==> config.mk <==
export PLATFORM = ihp-sg13g2
export DESIGN_NAME = cover_toggle_collector
export DESIGN_NICKNAME = d
export VERILOG_FILES = /design/src/rtl/cover_toggle_collector.sv
export SDC_FILE = /design/constraint.sdc
export NUM_CORES = 1
export LEC_CHECK = 0
export BUFFER_PORTS_ARGS = -buffer_cell sg13g2_buf_2
export CAP_MARGIN = 20
export CORE_ASPECT_RATIO = 1.75
export CORE_MARGIN = 20
export CORE_UTILIZATION = 50
export CTS_CLUSTER_SIZE = 7
export DETAILED_ROUTE_END_ITERATION = 10
export PLACE_DENSITY = 0.78
export SKIP_LAST_GASP = 1
export SLEW_MARGIN = 20
export SYNTH_ARGS = -nofsm -noshare
export SYNTH_HDL_FRONTEND = slang
export SYNTH_SLANG_ARGS = --single-unit
==> constraint.sdc <==
create_clock -name clock -period 2.1 [get_ports clock]
set_input_delay 0.315 -clock clock [delete_from_list [all_inputs] [get_ports clock]]
set_output_delay 0.315 -clock clock [all_outputs]
set_load 0.1 [all_outputs]
==> src/rtl/cover_toggle_collector.sv <==
// Toggle-coverage collector: pends per-point hits and reports each pending point's global index through a ready/valid slot.
// Optional macro COVER_TOGGLE_DEDUP_EN limits reports to one per point per clear epoch.
module cover_toggle_collector #(
  parameter int WIDTH       = 2,
  parameter int COVER_INDEX = 0,
  parameter int COVER_TOTAL = 8065
) (
  input  logic             clock,
  input  logic             reset,
  input  logic [WIDTH-1:0] valid,
  input  logic             clear,
  output logic             out_valid,
  input  logic             out_ready,
  output logic [63:0]      out_index,
  output logic [31:0]      report_count,
  output logic [31:0]      merge_count
);

  localparam int CNT_W = $clog2(WIDTH + 1);

  logic [WIDTH-1:0] pending;
  logic [WIDTH-1:0] sel_mask;
  logic [WIDTH-1:0] load_mask;
  logic [WIDTH-1:0] blocked;
  logic [WIDTH-1:0] live;
  logic [WIDTH-1:0] merge_mask;
  logic [63:0]      sel_index;
  logic [CNT_W-1:0] merge_inc;
  logic             handshake;
  logic             load_en;

  function automatic logic [31:0] sat_add(input logic [31:0] a, input logic [31:0] b);
    logic [32:0] sum;
    sum = {1'b0, a} + {1'b0, b};
    return sum[32] ? 32'hFFFF_FFFF : sum[31:0];
  endfunction

`ifndef SYNTHESIS
  if (COVER_INDEX + WIDTH > COVER_TOTAL) begin : g_range_err
    $error("cover_toggle_collector: COVER_INDEX + WIDTH exceeds COVER_TOTAL");
  end
`endif

  // Descending scan so the lowest-numbered pending point wins.
  always_comb begin
    sel_mask  = '0;
    sel_index = 64'(COVER_INDEX);
    for (int i = WIDTH - 1; i >= 0; i--) begin
      if (pending[i]) begin
        sel_mask    = '0;
        sel_mask[i] = 1'b1;
        sel_index   = 64'(COVER_INDEX) + 64'(i);
      end
    end
  end

  assign handshake = out_valid && out_ready;
  assign load_en   = (!out_valid || handshake) && (|pending);
  assign load_mask = load_en ? sel_mask : '0;

`ifdef COVER_TOGGLE_DEDUP_EN
  logic [WIDTH-1:0] reported;

  // A hit arriving while its point is being loaded already belongs to this epoch's report.
  assign blocked = reported | load_mask;

  always_ff @(posedge clock) begin
    if (reset || clear) reported <= '0;
    else                reported <= reported | load_mask;
  end
`else
  assign blocked = '0;
`endif

  // Hits in a clear cycle are discarded outright, so they neither pend nor merge.
  assign live       = clear ? '0 : (valid & ~blocked);
  assign merge_mask = live & pending & ~load_mask;

  always_comb begin
    merge_inc = '0;
    for (int i = 0; i < WIDTH; i++) merge_inc = merge_inc + CNT_W'(merge_mask[i]);
  end

  always_ff @(posedge clock) begin
    if (reset) begin
      pending      <= '0;
      out_valid    <= 1'b0;
      out_index    <= '0;
      report_count <= '0;
      merge_count  <= '0;
    end else begin
      pending <= clear ? '0 : ((pending & ~load_mask) | live);
      if (load_en) begin
        out_valid <= 1'b1;
        out_index <= sel_index;
      end else if (handshake) begin
        out_valid <= 1'b0;
      end
      if (handshake) report_count <= sat_add(report_count, 32'd1);
      merge_count <= sat_add(merge_count, 32'(merge_inc));
    end
  end

endmodule

Yosys cells after proc, flatten, opt, wreduce, memory -nomap -nowiden:

Index checks and enable logic that the tools add are counted.

* $add $sub $neg: 3
* mux-type cells: 10
* bitwise operators: 5
* reduce and logical (&&, ||, !) cells: 7

Operators with widths (number)
* 2-to-1 mux 32 bit: 2
* 2-to-1 mux 64 bit: 1
* adder 32 x 1 -> 33 bit, second input constant: 1
* adder 32 x 2 -> 33 bit: 1
* 2-to-1 mux 2 bit: 4
* AND 2 bit: 3
* OR reduction 2 bit: 2
* 2-to-1 mux 1 bit: 3
* adder 1 x 1 -> 2 bit: 1
* logical AND 1 bit: 2
* NOT 2 bit: 1
* bitwise OR 2 bit: 1
* nonzero test 2 bit: 1
* logical NOT 1 bit: 1
* logical OR 1 bit: 1

* register bits after elaboration: 131
* input bits: 6
* output and inout port bits: 129
* logic and storage cells: 30

Depth between registers and ports, before layout:

Gate-level depths: netlist of run 1.

* word-level depth: 9
* mapped depth: 9
* depth with buffers taken out: 5

Worst setup path after synthesis of run 1:

OpenSTA, ideal clock, no wires.

* kind: register to register
* from: register report_count[3]
* to: register report_count[28]
* setup time: 118 ps
* data arrival time: 1679 ps
* data required time: 1982 ps
* setup slack: 303 ps
* cell stages (with the launch flop): 7
* path buffers: 1
* clock period less this slack: 1797 ps
* cells stage by stage: dfrbpq_1 nand4_1 nor4_2 and4_1 buf_8 nand3_1 mux2_1

* cells in the longest elaborated chain, start to end: 2

RTL lines
* from (decl): RTL line 15 `output logic [31:0] report_count,`
* from (signal assigned): RTL line 99 `if (handshake) report_count <= sat_add(report_count, 32'd1);`
* adder 32 x 1 -> 33 bit: RTL line 34 `sum = {1'b0, a} + {1'b0, b};`
* 2-to-1 mux 32 bit: RTL line 35 `return sum[32] ? 32'hFFFF_FFFF : sum[31:0];`

Every way passes these cells.
A chain may end at the register's enable or synchronous reset.

Worst setup path in the final report of run 1:

* from: register merge_count[11]
* to: register merge_count[27]

* cells in the longest elaborated chain, start to end: 2

RTL lines
* from (decl): RTL line 16 `output logic [31:0] merge_count`
* from (signal assigned): RTL line 100 `merge_count <= sat_add(merge_count, 32'(merge_inc));`
* adder 32 x 2 -> 33 bit: RTL line 34
* 2-to-1 mux 32 bit: RTL line 35

Every way passes these cells.

==> flow_metrics.py, run 1 <==
metrics = {
    "status": {
        "run_status": "finished, violations left",
        "violations": "max-fanout violations",
    },
    "drt": {
        "drt-vias-per-instance": 5.711,
        "detail_route.first_pass.iterations": 4,
        "via_count": 3741,
        "antenna_left": 0,
        "post_drt_wl_per_cell_um": 24.93,
        "remaining_drc_errors": 0,
        "detailedRoute.firstIterationViolations": 260,
        "drt-total-wl_um": 16330,
    },
    "power": {
        "power_per_cell_area_nw_per_um2": 393.6,
        "maximum_vdd_drop_mv": 2.972,
        "p_leak_uw": 0.3833,
    },
    "global_routing": {
        "overflow": 0,
        "aggregate_global_route_resource_usage_pct": 8.537,
        "grt_first_pass_wirelength_um": 25110,
        "grt_max_degree": 17,
        "grt_pass1_vias": 3590,
        "antenna_found_initial": 0,
    },
    "sta": {
        "finalSetupViolCount": 0,
        "worst_slew_margin_rel_pct": 80.71,
        "fmax_mhz": 592.5,
        "min_period_over_period_pct": 80.36,
        "finClkSkew_ns": 0.006419,
        "drv_slew": 0,
        "setup_slack_ns": 0.4124,
        "fin_setup_tns_ns": 0,
        "tightestPinTransition_ns": 0.4837,
        "final-hold-violation-count": 0,
        "setup_repair_after_global_routing_missed_its_margin": "false",
        "period_needed_ns": 1.688,
        "drv_fanout": 1,
    },
    "synthesis": {
        "post_synth_and_or_nand_nor_area_fraction_pct": 25.80,
        "ys.warnings.count": 1,
        "yosys_most_used_dff": "sg13g2_dfrbpq_1",
        "mappedNetlistArea_um2": 7504,
        "synth-seq-area-share_pct": 44.39,
        "syn-instance-count": 502,
        "synth_seq_cells": 68,
        "yosys-mux-area-fraction_pct": 0.9671,
        "yosys.area_share.xor_xnor_pct": 4.449,
        "synth_comb_area_leader": "simple AND/OR/NAND/NOR gates",
        "synth_compound_area_share_pct": 12.31,
        "syn-mean-instance-area_um2": 14.95,
        "synth.distinct_cells": 33,
    },
    "placed_design": {
        "routabilityCongestion": 0.6429,
        "detailedPlacementHpwl_um": 13200,
        "io_buffers": 71,
        "place_ws_ns": 0.4357,
    },
    "clock_tree": {
        "cts-hold-fix-buffers": 0,
        "clk_pin_slew_worst_paths_ns": 0.03,
        "worstSkewPairLatency_ns": 0.29,
        "cts.htree.levels": 4,
        "cts_root_buf": "sg13g2_buf_8",
        "cts_tree": "done",
        "clockBufferDepth": 2,
        "cts-resized-gates": 0,
        "numClockSinks": 68,
        "number_of_buffers_created_by_cts": 17,
        "cts_setup_buffers": 0,
    },
    "setup_path": {
        "rr_worst_depth": 6,
        "end_kind": "flip-flop",
        "timing.critical_path.mode_cell": "sg13g2_nand4_1",
        "worstPathMaxFanout": 8,
        "worstPathRequired_ns": 2.25,
        "worstPathArrival_ns": 1.84,
        "critPathLaunchType": "flip-flop",
        "path_class": "reg -> reg",
        "crit_slowest_cell": "sg13g2_nor4_1",
        "critical-path-max-stage-delay_ns": 0.40,
        "timing.critical_path.cells": "and3_1 > nand4_1 > nor4_1 > buf_1 > nand4_1 > a221oi_1",
    },
    "layout": {
        "proportion_of_layout_cells_with_a_drive_suffix_above_1_pct": 14.05,
        "diodes": 0,
        "area_delta_synth_final_pct": 24.25,
        "finish.net_count": 651,
    },
    "die": {
        "design.die.area_um2": 26800,
        "starting_density_of_the_core_pct": 51.29,
        "taps": 0,
        "core_region_area_um2": 14630,
        "ioPinCount": 135,
        "chipHeight_um": 202.1,
        "die-width_um": 132.6,
        "num_rows": 42,
    },
    "hold_path": {
        "min_delay_path_depth": 2,
        "worstHoldPathType": "in -> reg",
    },
    "run": {
        "cap_violations": 0,
    },
}
-- layer usage --
| metal | wire, um | track usage, % | share of wire (%) |
|---|---|---|---|
| Metal3 | 6416 | 11.66 | 39 |
| Metal2 | 9273 | 23.93 | 57 |
| Metal5 | 0 | 0 | 0 |
| Metal4 | 640 | 0.01725 | 3.9 |
-- logic make-up after synthesis --
kind of cell | Yosys count
simple gates | 194
buf+inv | 125
compound gates | 86
flops | 68
xor+xnor | 23
mux | 4
other cells | 2
-- flip-flops by register name (all words and copies together), names as in the netlist --
name / cells
out_index: 1
report_count: 32
pending: 2
out_valid: 1
merge_count: 32
-- stage by stage --
stage | hold slack, ns | total power [uW] | utilization [%] | area [um2] | std cells
6_report | 0.1772 | 3670 | 63.73 | 9324 | 655
5_1_grt | 0.1621 | 3763 | 63.73 | 9324 | 655
4_1_cts | 0.1689 | 3686 | 63.73 | 9324 | 655
3_5_place_dp | 0.2864 | 2055 | 58.16 | 8510 | 626
3_3_place_gp | 0.2832 | 2053 | 58.16 | 8510 | 626
2_1_floorplan | 0.3046 | 2061 | - | 8441 | 631
-- layout by cell type, fill, tap and decap left out --
cell             Yosys  layout
sg13g2_a21o_1        6       6
sg13g2_a21oi_1      38      38
sg13g2_a221oi_1     22      22
sg13g2_a22oi_1       1       1
sg13g2_and2_1       13      13
sg13g2_and3_1       10      10
sg13g2_and4_1       17      17
sg13g2_buf_1        99      28
sg13g2_buf_16        0      16
sg13g2_buf_2         4      71
sg13g2_buf_8         1       1
sg13g2_dfrbpq_1     68      68
sg13g2_inv_1        21      33
sg13g2_mux2_1        4       4
sg13g2_nand2_1      22      22
sg13g2_nand2b_1      1       1
sg13g2_nand3_1      36      36
sg13g2_nand3b_1      5       5
sg13g2_nand4_1      24      24
sg13g2_nor2_1       13      13
sg13g2_nor2b_1       9       9
sg13g2_nor3_1       27      27
sg13g2_nor3_2        1       1
sg13g2_nor4_1        6       6
sg13g2_nor4_2        1       1
sg13g2_o21ai_1      19      19
sg13g2_or2_1         4       4
sg13g2_or2_2         1       1
sg13g2_or3_1         3       3
sg13g2_or3_2         1       1
sg13g2_tiehi         1      68
sg13g2_tielo         1      63
sg13g2_xnor2_1      21      21
sg13g2_xor2_1        2       2
-- path summary, 6_finish.rpt --
path                   startpoint               to  slack, ns
setup reg to reg  merge_count[11]  merge_count[27]       0.41
hold reg to reg      out_index[0]     out_index[0]       0.30
setup / recovery  merge_count[11]  merge_count[27]       0.41
hold / removal              clear       pending[1]       0.18
-- area by class of cell --
cell class,instances,area (um2)
Multi-Input combinational cell,307,3266
Clock inverter,12,65.32
Fill cell,733,5307
Tie cell,131,950.7
Clock buffer,17,749.3
Timing Repair Buffer,99,847.3
Sequential cell,68,3331
Inverter,21,114.3
-- report_power, final --
part / internal (uW) / switching (uW)
logic: 12.2 / 274
registers: 1760 / 3.18
clock network: 1160 / 466
-- Yosys cell counts, drive strengths merged, types with 6 or more instances --
cell type	n	area share [%]
a21o	6	1.0
a21oi	38	4.6
a221oi	22	4.3
and2	13	1.6
and3	10	1.7
and4	17	3.3
buf	104	10
dfrbpq	68	44
inv	21	1.5
nand2	22	2.1
nand3	36	4.4
nand4	24	3.5
nor2	13	1.3
nor2b	9	1.1
nor3	28	3.5
nor4	7	1.2
o21ai	19	2.3
xnor2	21	4.1
-- critical path, delay by kind of cell (launching register included) --
family / cells / cell delay [ns]
AOI/OAI and AO/OA: 1 / 0.16
and+or+nand+nor: 4 / 0.93
buffers and inverters: 1 / 0.24
DFF: 1 / 0.22
Power figures use the tool's default switching activity.
==> run 2: changes to the inputs <==
==> constraint.sdc (replaced) <==
create_clock -name clock -period 1.6 [get_ports clock]
set_input_delay 0.24 -clock clock [delete_from_list [all_inputs] [get_ports clock]]
set_output_delay 0.24 -clock clock [all_outputs]
set_load 0.1 [all_outputs]
==> flow_metrics.py, run 2 (synthesis results as in run 1) <==
metrics = {
    "layout": {
        "layout_commonest_cell": "sg13g2_buf_2",
        "combined_area_of_the_multi_input_logic_cells_um2": 3266,
        "layout_top_registers": "merge_count x32, report_count x32, pending x2",
        "proportion_of_layout_cells_with_a_drive_suffix_above_1_pct": 17.14,
        "mostFrequentLayoutCells": "sg13g2_buf_2, sg13g2_tiehi, sg13g2_tielo",
        "area_delta_synth_final_pct": 26.35,
        "fillers": 721,
        "seqCellArea_um2": 3366,
        "instances_no_fill": 671,
        "finish.net_count": 664,
        "diodes": 0,
    },
    "drt": {
        "detailroute.wirelength.metal4_um": 734,
        "metal3_length_um": 6246,
        "detailedRoute.firstIterationViolations": 307,
        "antenna_left": 0,
        "detail_route.first_pass.iterations": 5,
        "via_count": 3824,
        "post_drt_wl_per_cell_um": 24.51,
        "drt-vias-per-instance": 5.699,
        "drt-total-wl_um": 16450,
        "remaining_drc_errors": 0,
        "wirelength_metal2_um": 9448,
    },
    "sta": {
        "period_needed_ns": 1.501,
        "finalSetupViolCount": 0,
        "finClkSkew_ns": 0.01389,
        "fmax_mhz": 666.2,
        "worst_slew_margin_rel_pct": 84.87,
        "final-hold-violation-count": 0,
        "min_period_over_period_pct": 93.82,
        "tightestPinTransition_ns": 0.3794,
        "drv_fanout": 1,
        "fin_setup_tns_ns": 0,
        "drv_slew": 0,
        "setup_repair_after_global_routing_missed_its_margin": "false",
    },
    "placed_design": {
        "dp_cells": 639,
        "io_buffers": 71,
        "routabilityCongestion": 0.6232,
        "detailedPlacementHpwl_um": 13200,
    },
    "power": {
        "clockPowerShare_pct": 44.5,
        "power_uw": 4847,
        "p_leak_uw": 0.3809,
        "internal_power_uw": 3866,
        "sequentialPowerShare_pct": 47.8,
        "switching_power_uw": 980.7,
        "power_per_cell_area_nw_per_um2": 511.2,
        "power_switching_share_pct": 20.23,
        "maximum_vdd_drop_mv": 7.066,
        "power.combinational.fraction_pct": 7.8,
    },
    "setup_path": {
        "worstPathRequired_ns": 1.76,
        "critPathLaunchType": "flip-flop",
        "path_class": "reg -> reg",
        "worstPathMaxFanout": 8,
        "end_kind": "flip-flop",
        "worstPathArrival_ns": 1.66,
    },
    "clock_tree": {
        "number_of_buffers_created_by_cts": 17,
        "cts_tree": "done",
        "cts_setup_buffers": 0,
        "clockBufferDepth": 2,
        "numClockSinks": 68,
        "clk_pin_slew_worst_paths_ns": 0.03,
        "cts.htree.levels": 4,
        "cts-hold-fix-buffers": 0,
        "worstSkewPairLatency_ns": 0.30,
        "cts-resized-gates": 0,
        "cts_root_buf": "sg13g2_buf_8",
    },
    "die": {
        "core_region_area_um2": 14630,
        "num_rows": 42,
        "design.die.area_um2": 26800,
        "starting_density_of_the_core_pct": 51.29,
        "chipHeight_um": 202.1,
        "ioPinCount": 135,
        "taps": 0,
        "die-width_um": 132.6,
    },
    "run": {
        "cap_violations": 0,
    },
    "global_routing": {
        "grt_pass1_vias": 3685,
        "grt_first_pass_wirelength_um": 25230,
        "overflow": 0,
        "antenna_found_initial": 0,
        "aggregate_global_route_resource_usage_pct": 8.541,
        "grt_max_degree": 17,
    },
    "status": {
        "violations": "max-fanout violations",
        "run_status": "finished, violations left",
    },
    "hold_path": {
        "worstHoldPathType": "in -> reg",
    },
}
run 2: changes by cell type in the layout (fill, tap and decap cells not counted), sizes merged:
cell | previous run | this run
buf | 116 | 132
run 2: worst paths after layout:
kind / from / endpoint / slack (ns) / depth (start not counted)
setup / recovery: report_count[3] / report_count[3] / 0.1 / 6
setup reg to reg: report_count[3] / report_count[3] / 0.1 / 6
hold reg to reg: out_index[0] / out_index[0] / 0.28 / 2
hold / removal: clear / pending[1] / 0.11 / 2
run 2: per-stage QoR:
step	setup WS (ns)	hold slack, ns	instance area (um2)	util (%)
6_report	0.09895	0.1062	9482	64.81
2_1_floorplan	0.004758	0.2987	8475	-
3_5_place_dp	0.04044	0.2819	8646	59.09
4_1_cts	0.1020	0.08685	9482	64.81
5_1_grt	0.005416	0.1027	9482	64.81
3_3_place_gp	0.09915	0.2752	8646	59.09
run 2: worst max-delay path: stages, from the launching register on:
cell             delay (ns)
sg13g2_dfrbpq_2        0.20
sg13g2_nand4_1         0.24
sg13g2_nor3_2          0.26
sg13g2_and2_1          0.17
sg13g2_nand2_1         0.17
sg13g2_buf_1           0.20
sg13g2_a21oi_1         0.11
run 2: cell type report:
| cell class | instances | area share, % |
|---|---|---|
| repair buffers | 112 | 10.01 |
| clock inverters | 12 | 0.6889 |
| clock buffers | 20 | 8.132 |
| inverters | 21 | 1.206 |
| multi-input cells | 307 | 34.44 |
| tie cells | 131 | 10.03 |
| flip-flops and latches | 68 | 35.50 |
run 2: power groups by stage:
| stage | Clock (uW) | Sequential [uW] | Combinational, uW |
|---|---|---|---|
| floorplan | 0 | 2350 | 357 |
| global placement | 0 | 2340 | 362 |
| detailed placement | 0 | 2340 | 363 |
| CTS | 2180 | 2320 | 363 |
| global route | 2250 | 2320 | 394 |
| finish | 2150 | 2320 | 376 |
run 2: per-layer routing:
metal   track usage [%]  part of all wire (%)
Metal4           0.1898                   4.5
Metal2            24.32                    57
Metal5                0                 0.097
Metal3            11.23                    38
==> run 3: changes to the inputs <==
--- a/config.mk
+++ b/config.mk
@@ -8,12 +8,10 @@
 export BUFFER_PORTS_ARGS = -buffer_cell sg13g2_buf_2
 export CAP_MARGIN = 20
 export CORE_ASPECT_RATIO = 1.75
-export CORE_MARGIN = 20
 export CORE_UTILIZATION = 50
 export CTS_CLUSTER_SIZE = 7
 export DETAILED_ROUTE_END_ITERATION = 10
 export PLACE_DENSITY = 0.78
-export SKIP_LAST_GASP = 1
 export SLEW_MARGIN = 20
 export SYNTH_ARGS = -nofsm -noshare
 export SYNTH_HDL_FRONTEND = slang
==> flow_metrics.py, run 3 (synthesis results as in run 1) <==
metrics = {
    "setup_path": {
        "end_kind": "flip-flop",
        "worstPathMaxFanout": 6,
        "timing.critical_path.cells": "and4_1 > nand3_1 > nor3_1 > nand4_1 > a221oi_1",
        "worstPathArrival_ns": 1.63,
        "critical-path-max-stage-delay_ns": 0.31,
        "critPathLaunchType": "flip-flop",
        "worstPathRequired_ns": 1.75,
        "path_class": "reg -> reg",
        "crit_slowest_cell": "sg13g2_nor3_1",
    },
    "layout": {
        "combined_area_of_the_multi_input_logic_cells_um2": 3266,
        "layout_top_registers": "merge_count x32, report_count x32, pending x2",
        "instances_no_fill": 674,
        "layout.cell_area.non_filler_um2": 9540,
        "finish.net_count": 668,
        "fillers": 762,
        "area_delta_synth_final_pct": 27.13,
        "proportion_of_layout_cells_with_a_drive_suffix_above_1_pct": 17.51,
        "layout_commonest_cell": "sg13g2_buf_2",
        "mostFrequentLayoutCells": "sg13g2_buf_2, sg13g2_tiehi, sg13g2_tielo",
        "seqCellArea_um2": 3366,
        "diodes": 0,
    },
    "sta": {
        "hold_slack_ns": 0.1056,
        "finalSetupViolCount": 0,
        "tightestPinTransition_ns": 0.3340,
        "worst_slew_margin_rel_pct": 86.68,
        "fmax_mhz": 673.6,
        "setup_repair_after_global_routing_missed_its_margin": "false",
        "drv_slew": 0,
        "setup_slack_ns": 0.1155,
        "drv_fanout": 1,
        "min_period_over_period_pct": 92.78,
        "finClkSkew_ns": 0.003397,
        "final-hold-violation-count": 0,
        "period_needed_ns": 1.484,
        "fin_setup_tns_ns": 0,
    },
    "drt": {
        "post_drt_wl_per_cell_um": 23.68,
        "detailedRoute.firstIterationViolations": 276,
        "detail_route.first_pass.iterations": 4,
        "drt-vias-per-instance": 5.697,
        "via_count": 3840,
        "remaining_drc_errors": 0,
        "drt-total-wl_um": 15960,
        "antenna_left": 0,
    },
    "run": {
        "cap_violations": 0,
    },
    "placed_design": {
        "io_buffers": 71,
        "place_area_um2": 8709,
        "place_ws_ns": 0.1149,
        "detailedPlacementHpwl_um": 12680,
        "routabilityCongestion": 0.6523,
        "dp_cells": 643,
    },
    "clock_tree": {
        "clk_pin_slew_worst_paths_ns": 0.03,
        "cts_root_buf": "sg13g2_buf_8",
        "numClockSinks": 68,
        "cts_tree": "done",
        "clockBufferDepth": 2,
        "worstSkewPairLatency_ns": 0.29,
        "cts_setup_buffers": 0,
        "number_of_buffers_created_by_cts": 17,
        "cts.htree.levels": 4,
    },
    "die": {
        "taps": 0,
        "num_rows": 42,
        "ioPinCount": 135,
        "starting_density_of_the_core_pct": 51.29,
        "core_region_area_um2": 14630,
        "die-width_um": 127.6,
        "design.die.area_um2": 25150,
        "chipHeight_um": 197.1,
    },
    "global_routing": {
        "overflow": 0,
        "antenna_found_initial": 0,
        "grt_max_degree": 17,
        "grt_first_pass_wirelength_um": 24380,
        "grt_pass1_vias": 3698,
        "aggregate_global_route_resource_usage_pct": 8.719,
    },
    "power": {
        "maximum_vdd_drop_mv": 9.444,
        "p_leak_uw": 0.3670,
        "power_per_cell_area_nw_per_um2": 506.7,
    },
    "status": {
        "run_status": "finished, violations left",
        "violations": "max-fanout violations",
    },
    "hold_path": {
        "worstHoldPathType": "in -> reg",
    },
}
## run 3: cell count changes in the layout (fill, tap and decap cells not counted), sizes merged
cell,delta
buf,+3
## run 3: layout make-up
| class | count | share of cell area (%) |
|---|---|---|
| clock inverters | 12 | 0.6847 |
| clock buffers | 19 | 8.007 |
| inverters | 21 | 1.198 |
| repair buffers | 116 | 10.63 |
| flip-flops and latches | 68 | 35.28 |
| multi-input cells | 307 | 34.23 |
| tie cells | 131 | 9.966 |
## run 3: path summary, 6_finish.rpt
check / start / endpoint / depth (start not counted) / slack, ns
max: merge_count[2] / merge_count[24] / 5 / 0.12
min: clear / pending[1] / 2 / 0.11
max reg2reg: merge_count[2] / merge_count[24] / 5 / 0.12
min reg2reg: out_index[0] / out_index[0] / 2 / 0.29
## run 3: repair_timing
item,CTS,global route
gates resized for setup,0,1
hold buffers,0,0
endpoints found under the setup margin,0,4
## run 3: per-stage QoR
| stage | total power, uW | utilization, % |
|---|---|---|
| finish | 4834 | 65.20 |
| global placement | 2700 | 59.52 |
| floorplan | 2708 | - |
| detailed placement | 2701 | 59.52 |
| global route | 4961 | 65.20 |
| CTS | 4855 | 65.19 |
## run 3: worst max-delay path, delay by kind of cell (launching register included)
family / cells / cell delay (ns)
AO/OA/AOI/OAI: 1 / 0.15
flip-flops: 1 / 0.24
AND/OR/NAND/NOR: 4 / 0.95
## run 3: routing by layer
| metal | routed length (um) | share of wire (%) | track usage [%] | vias up |
|---|---|---|---|---|
| Metal4 | 672 | 4.2 | 0.1097 | 0 |
| Metal2 | 9074 | 57 | 24.17 | 1744 |
| Metal1 | - | - | - | 1973 |
| Metal3 | 6214 | 39 | 11.86 | 123 |
| Metal5 | 0 | 0 | 0 | - |
## run 3: power breakdown
group | total (uW) | internal [uW] | switching (uW)
combinational | 377 | 17.7 | 359
sequential | 2320 | 2310 | 3.94
clock | 2140 | 1530 | 611
total | 4830 | 3860 | 974
